<file path="src/rtl/io_pulse_monitor.sv">
// io_pulse_monitor
//   Measures the single-bit io signal of the design under test. io_in is
//   synchronized, edges are detected, and the length of every completed
//   level phase (in clk cycles) is stored as a {level, width} record in a
//   small show-ahead FIFO drained through a valid/ready handshake.
//
// Ports
//   clk        system clock, all logic on the rising edge
//   rst        asynchronous active-high reset
//   io_in      monitored signal, asynchronous to clk
//   en         measurement enable
//   m_valid    a record is available at the FIFO head
//   m_ready    consumer accepts the head record
//   m_level    level of the completed phase at the head (0 when empty)
//   m_width    phase length in clk cycles, saturating (0 when empty)
//   edge_count measured edges since the last enable, wraps
//   fifo_level number of stored records
//   overflow   sticky: a record was dropped because the FIFO was full
module io_pulse_monitor #(
    parameter int unsigned CNT_W       = 16,
    parameter int unsigned FIFO_DEPTH  = 4,
    parameter int unsigned SYNC_STAGES = 2
) (
    input  logic                          clk,
    input  logic                          rst,
    input  logic                          io_in,
    input  logic                          en,
    output logic                          m_valid,
    input  logic                          m_ready,
    output logic                          m_level,
    output logic [CNT_W-1:0]              m_width,
    output logic [CNT_W-1:0]              edge_count,
    output logic [$clog2(FIFO_DEPTH):0]   fifo_level,
    output logic                          overflow
);

    localparam int unsigned AW = $clog2(FIFO_DEPTH);

    localparam logic [1:0] ST_IDLE    = 2'd0;
    localparam logic [1:0] ST_ARM     = 2'd1;
    localparam logic [1:0] ST_MEASURE = 2'd2;

    localparam logic [CNT_W-1:0] CNT_ONE  = CNT_W'(1);
    localparam logic [CNT_W-1:0] CNT_MAX  = '1;
    localparam logic [AW-1:0]    PTR_ONE  = AW'(1);
    localparam logic [AW:0]      LVL_ONE  = (AW+1)'(1);
    localparam logic [AW:0]      LVL_FULL = (AW+1)'(FIFO_DEPTH);

    // ------------------------------------------------------------------
    // Synchronizer and edge detect
    // ------------------------------------------------------------------
    logic [SYNC_STAGES-1:0] sync_q;
    logic                   prev_q;
    logic                   s;
    logic                   io_edge;

    always_ff @(posedge clk or posedge rst) begin
        if (rst) begin
            sync_q <= '0;
            prev_q <= 1'b0;
        end else begin
            sync_q <= {sync_q[SYNC_STAGES-2:0], io_in};
            prev_q <= s;
        end
    end

    assign s       = sync_q[SYNC_STAGES-1];
    assign io_edge = s ^ prev_q;

    // ------------------------------------------------------------------
    // Measurement FSM
    // ------------------------------------------------------------------
    logic [1:0]       state;
    logic [CNT_W-1:0] cnt;
    logic             push_v;
    logic             push_lvl;
    logic [CNT_W-1:0] push_w;
    logic             arm_start;

    assign arm_start = (state == ST_IDLE) && en;

    // Completed records pass through a one-cycle push register before the
    // FIFO write, so a record becomes visible SYNC_STAGES+1 cycles after
    // io_in is sampled. A registered record is still written if en drops
    // in between: the phase it describes was already complete.
    always_ff @(posedge clk or posedge rst) begin
        if (rst) begin
            state      <= ST_IDLE;
            cnt        <= '0;
            edge_count <= '0;
            push_v     <= 1'b0;
            push_lvl   <= 1'b0;
            push_w     <= '0;
        end else begin
            push_v <= 1'b0;
            if (!en) begin
                state <= ST_IDLE;
            end else begin
                case (state)
                    ST_IDLE: begin
                        state      <= ST_ARM;
                        edge_count <= '0;
                        cnt        <= CNT_ONE;
                    end
                    ST_ARM: begin
                        // The phase before the first edge is partial: discard.
                        if (io_edge) begin
                            state <= ST_MEASURE;
                            cnt   <= CNT_ONE;
                        end
                    end
                    ST_MEASURE: begin
                        if (io_edge) begin
                            push_v     <= 1'b1;
                            push_lvl   <= prev_q;
                            push_w     <= cnt;
                            edge_count <= edge_count + CNT_ONE;
                            cnt        <= CNT_ONE;
                        end else if (cnt != CNT_MAX) begin
                            cnt <= cnt + CNT_ONE;
                        end
                    end
                    default: begin
                        state <= ST_IDLE;
                    end
                endcase
            end
        end
    end

    // ------------------------------------------------------------------
    // Record FIFO (show-ahead)
    // ------------------------------------------------------------------
    logic             mem_lvl [FIFO_DEPTH];
    logic [CNT_W-1:0] mem_w   [FIFO_DEPTH];
    logic [AW-1:0]    wr_ptr;
    logic [AW-1:0]    rd_ptr;
    logic [AW:0]      count;
    logic             full;
    logic             pop;
    logic             push_ok;
    logic             drop;

    assign full    = (count == LVL_FULL);
    assign m_valid = (count != '0);
    assign pop     = m_valid && m_ready;
    // A pop in the same cycle frees the head slot, so a push into a full
    // FIFO is accepted when it coincides with a pop.
    assign push_ok = push_v && (!full || pop);
    assign drop    = push_v && full && !pop;

    always_ff @(posedge clk or posedge rst) begin
        if (rst) begin
            wr_ptr <= '0;
            rd_ptr <= '0;
            count  <= '0;
        end else begin
            if (push_ok) begin
                wr_ptr <= wr_ptr + PTR_ONE;
            end
            if (pop) begin
                rd_ptr <= rd_ptr + PTR_ONE;
            end
            case ({push_ok, pop})
                2'b10:   count <= count + LVL_ONE;
                2'b01:   count <= count - LVL_ONE;
                default: count <= count;
            endcase
        end
    end

    always_ff @(posedge clk) begin
        if (push_ok) begin
            mem_lvl[wr_ptr] <= push_lvl;
            mem_w[wr_ptr]   <= push_w;
        end
    end

    always_ff @(posedge clk or posedge rst) begin
        if (rst) begin
            overflow <= 1'b0;
        end else if (drop) begin
            overflow <= 1'b1;
        end else if (arm_start) begin
            overflow <= 1'b0;
        end
    end

    assign m_level    = m_valid ? mem_lvl[rd_ptr] : 1'b0;
    assign m_width    = m_valid ? mem_w[rd_ptr]   : '0;
    assign fifo_level = count;

endmodule

</file>
<file path="config.mk">
export PLATFORM = asap7
export DESIGN_NAME = io_pulse_monitor
export DESIGN_NICKNAME = d
export VERILOG_FILES = /design/src/rtl/io_pulse_monitor.sv
export SDC_FILE = /design/constraint.sdc
export NUM_CORES = 1
export LEC_CHECK = 0
export ABC_AREA = 1
export BUFFER_PORTS_ARGS = -buffer_cell BUFx4_ASAP7_75t_R
export CAP_MARGIN = 20
export CORE_MARGIN = 1
export CORE_UTILIZATION = 50
export CORNER = BC
export CTS_BUF_LIST = BUFx4_ASAP7_75t_R BUFx8_ASAP7_75t_R
export DETAILED_ROUTE_END_ITERATION = 12
export PLACE_DENSITY = 0.81
export SKIP_CTS_REPAIR_TIMING = 1
export SYNTH_ARGS = -nofsm -noshare
export SYNTH_HDL_FRONTEND = slang
export SYNTH_SLANG_ARGS = --single-unit
</file>
<file path="constraint.sdc">
# times in ps, capacitances in fF
create_clock -name clk -period 190 [get_ports clk]
set_input_delay 38 -clock clk [delete_from_list [all_inputs] [get_ports clk]]
set_output_delay 38 -clock clk [all_outputs]
set_load 2 [all_outputs]
</file>
==> impl_metrics.yaml <==
global_route:
  grt_start_max_net_pins: 64
  grt_pass1_vias: 6217
  first_pass_grt_wire_length_um: 2913
  grt_overflow: 0
  grtUsageTotal_pct: 8.439
yosys:
  synth_area_leader_cell: "DFFASRHQNx1_ASAP7_75t_R"
  instance_count_of_the_mapped_netlist: 738
  mappedNetlistArea_um2: 100.3
  synth_comb_area_leader: "compound AO/OA/AOI/OAI gates"
  synth_top_area_share_pct: 23.81
  synth_ff_type: "DFFHQNx1_ASAP7_75t_R"
  synthAdderAreaFrac_pct: 0
  synth_area_leaders: "DFFASRHQNx1_ASAP7_75t_R 24%, DFFHQNx1_ASAP7_75t_R 20%, AO21x1_ASAP7_75t_R 13%"
  synth_simple_gate_area_share_pct: 16.73
  avgSynthCellArea_um2: 0.1359
  synth_compound_gate_area_share_pct: 30.25
  yosysWarningCount: 1
  synth-seq-area-share_pct: 43.58
  ys_seq_elements: 131
  asr_flop_ratio_synth_pct: 48.09
  synth.distinct_cells: 26
  synth_xor_area_share_pct: 2.733
drt:
  drt_drc_violations_left: 0
  wire_per_inst_um: 1.784
  detailedRoute.firstPassIterationCount: 4
  route.detailed.vias_per_inst: 6.620
  detail_route.iter0.violations: 154
  dr_total_vias: 6852
  detail-route-antenna-nets: 0
  final_wl_um: 1846
critical_path:
  setup.worst_path.class: "reg2out"
  cp_startpoint_kind: "flop"
  worst-endpoint-required_ps: 152
  worst-path-max-fanout: 7
  cp_data_arrival_time_ps: 204
  worst_r2r_path_cells: 8
  worstSetupEndpointType: "primary output"
cts:
  clk_sinks: 131
  tritoncts_clock_tree: "built"
  clock_tree.buffer_depth: 2
  clkTransAtPathRegs_ps: 13
  clk_root_buffer_cell: "BUFx4_ASAP7_75t_R"
  tritoncts_buffers: 17
  worstSkewPairLatency_ps: 58
  count_of_h_tree_levels_built_during_cts: 4
layout:
  filler_cell_count: 932
  design.final.nets: 923
  antenna-diode-count: 0
  finish.instance_area_um2: 124.2
  stdcell_count: 1035
  final_common_cell: "AO21x1_ASAP7_75t_R"
  layout_common_cells: "148 x AO21x1_ASAP7_75t_R, 100 x OAI21x1_ASAP7_75t_R, 72 x BUFx3_ASAP7_75t_R"
  layout.core_utilization_pct: 62.75
  final_layout_size_suffix_gt1_share_pct: 30.40
  area.growth.synth_to_final_pct: 23.79
floorplan:
  core_area_um2: 197.9
  ios: 43
  initial_utilization_pct: 50.69
  placement_rows: 52
  die_width_um: 16.16
  die_height_um: 16.16
  die_area_um2: 261.3
placement:
  placed_cells_incl_taps: 950
  place.detailed.hpwl_um: 1290
  numPortBuffers: 42
  detailed_place.area_um2: 112.3
  place_worst_setup_slack_ps: 0.4065
  gp_congestion: 0.5366
status:
  run_status: "complete, but fails checks"
  violated_checks: "negative setup slack"
worst_hold_path:
  hold_path.class: "in2async"
timing:
  unrepaired_setup_endpoints_after_global_routing: "yes"
  final_min_period_over_clock_period_pct: 127.6
  setup_slack_ps: -52.35
  timing_hold_violations_final: 0
  tightest_slew_ps: 103.3
  final_max_slew_viol_count: 0
  min_clock_period_post_route_ps: 242.4
  fin_skew_ps: 4.548
  worst_slew_margin_rel_pct: 67.73
  achievable-frequency_mhz: 4126
  report.final.setup_viol: 65
  totalNegativeSetupSlack_ps: -1003
  fin_worst_hold_slack_ps: 3.844
run:
  maxCapViolations: 0
power_and_ir_drop:
  pwr_per_cell_area_nw_per_um2: 39470
  p_leak_nw: 75.16
  ir_worst_vdd_v: 0.01153
  power_mw: 4.901
[per-layer routing]
metal / vias to the layer above / track usage, % / routed length (um)
M1: 2725 / - / -
M2: 3769 / 19.86 / 717
M6: 0 / 0 / 0
M7: - / 0 / 0
M4: 42 / 2.256 / 134
M5: 0 / 1.831 / 28
M3: 316 / 17.22 / 966
[worst max-delay path, cell delays in order, from the launching register on]
cell and delay (ps):
DFFASRHQNx1_ASAP7_75t_R 51, INVx2_ASAP7_75t_R 15, BUFx6f_ASAP7_75t_R 18, AO21x1_ASAP7_75t_R 16, AO21x1_ASAP7_75t_R 19, AOI21x1_ASAP7_75t_R 10
BUFx4f_ASAP7_75t_R 14
[layout make-up]
| class | instances | area, um^2 | share of cell area (%) |
|---|---|---|---|
| Timing Repair Buffer | 150 | 16.33 | 13.15 |
| Inverter | 60 | 2.916 | 2.348 |
| Sequential cell | 131 | 43.71 | 35.20 |
| Tie cell | 63 | 2.756 | 2.219 |
| Tap cell | 104 | 3.033 | 2.442 |
| Clock inverter | 14 | 1.094 | 0.8806 |
| Clock buffer | 18 | 3.076 | 2.477 |
| Multi-Input combinational cell | 495 | 51.26 | 41.28 |
[cell families after synthesis]
kind of cell,Yosys count
AO/OA/AOI/OAI,300
AND/OR/NAND/NOR,178
flip-flops,131
buffers and inverters,111
XOR/XNOR,17
other,1
[report_power, final]
| part | switching, mW | internal (mW) |
|---|---|---|
| registers | 0.357 | 1.47 |
| clock network | 0.434 | 0.456 |
| logic | 1.04 | 1.15 |
| total | 1.83 | 3.07 |
[Yosys cell counts (2+ instances only)]
library cell and count:
NAND3x1_ASAP7_75t_R 3, AO32x1_ASAP7_75t_R 2, AOI21x1_ASAP7_75t_R 27, NOR3x1_ASAP7_75t_R 3
DFFHQNx1_ASAP7_75t_R 68, AO21x1_ASAP7_75t_R 148, DFFASRHQNx1_ASAP7_75t_R 63, XOR2x2_ASAP7_75t_R 15
NOR2x2_ASAP7_75t_R 7, NOR2x1_ASAP7_75t_R 56, BUFx6f_ASAP7_75t_R 3, NAND2x1_ASAP7_75t_R 88
OAI21x1_ASAP7_75t_R 100, BUFx2_ASAP7_75t_R 43, OA21x2_ASAP7_75t_R 23, INVx1_ASAP7_75t_R 56
AND3x1_ASAP7_75t_R 4, BUFx3_ASAP7_75t_R 5, AND2x2_ASAP7_75t_R 9, INVx2_ASAP7_75t_R 4
NAND2x2_ASAP7_75t_R 6
[state kept, by name, summed over array words and instances (netlist names)]
signal	cells
sync_q	2
mem_lvl	4
mem_w	64
cnt	16
edge_count	16
push_lvl	1
fifo_level	3
prev_q	1
wr_ptr	2
push_w	16
overflow	1
state	2
rd_ptr	2
push_v	1
[worst paths after layout]
kind                               startpoint  slack, ps             end
worst max-delay path                rd_ptr[1]        -52      m_width[9]
worst min-delay path                      rst          4  edge_count[12]
worst max register to register  fifo_level[0]         -5     mem_w[3][9]
worst min register to register      sync_q[0]         31       sync_q[1]
max in group asynchronous                 rst        151          cnt[2]
min in group clk                        io_in          7       sync_q[0]
No activity file was read; power rests on OpenSTA's default activity.
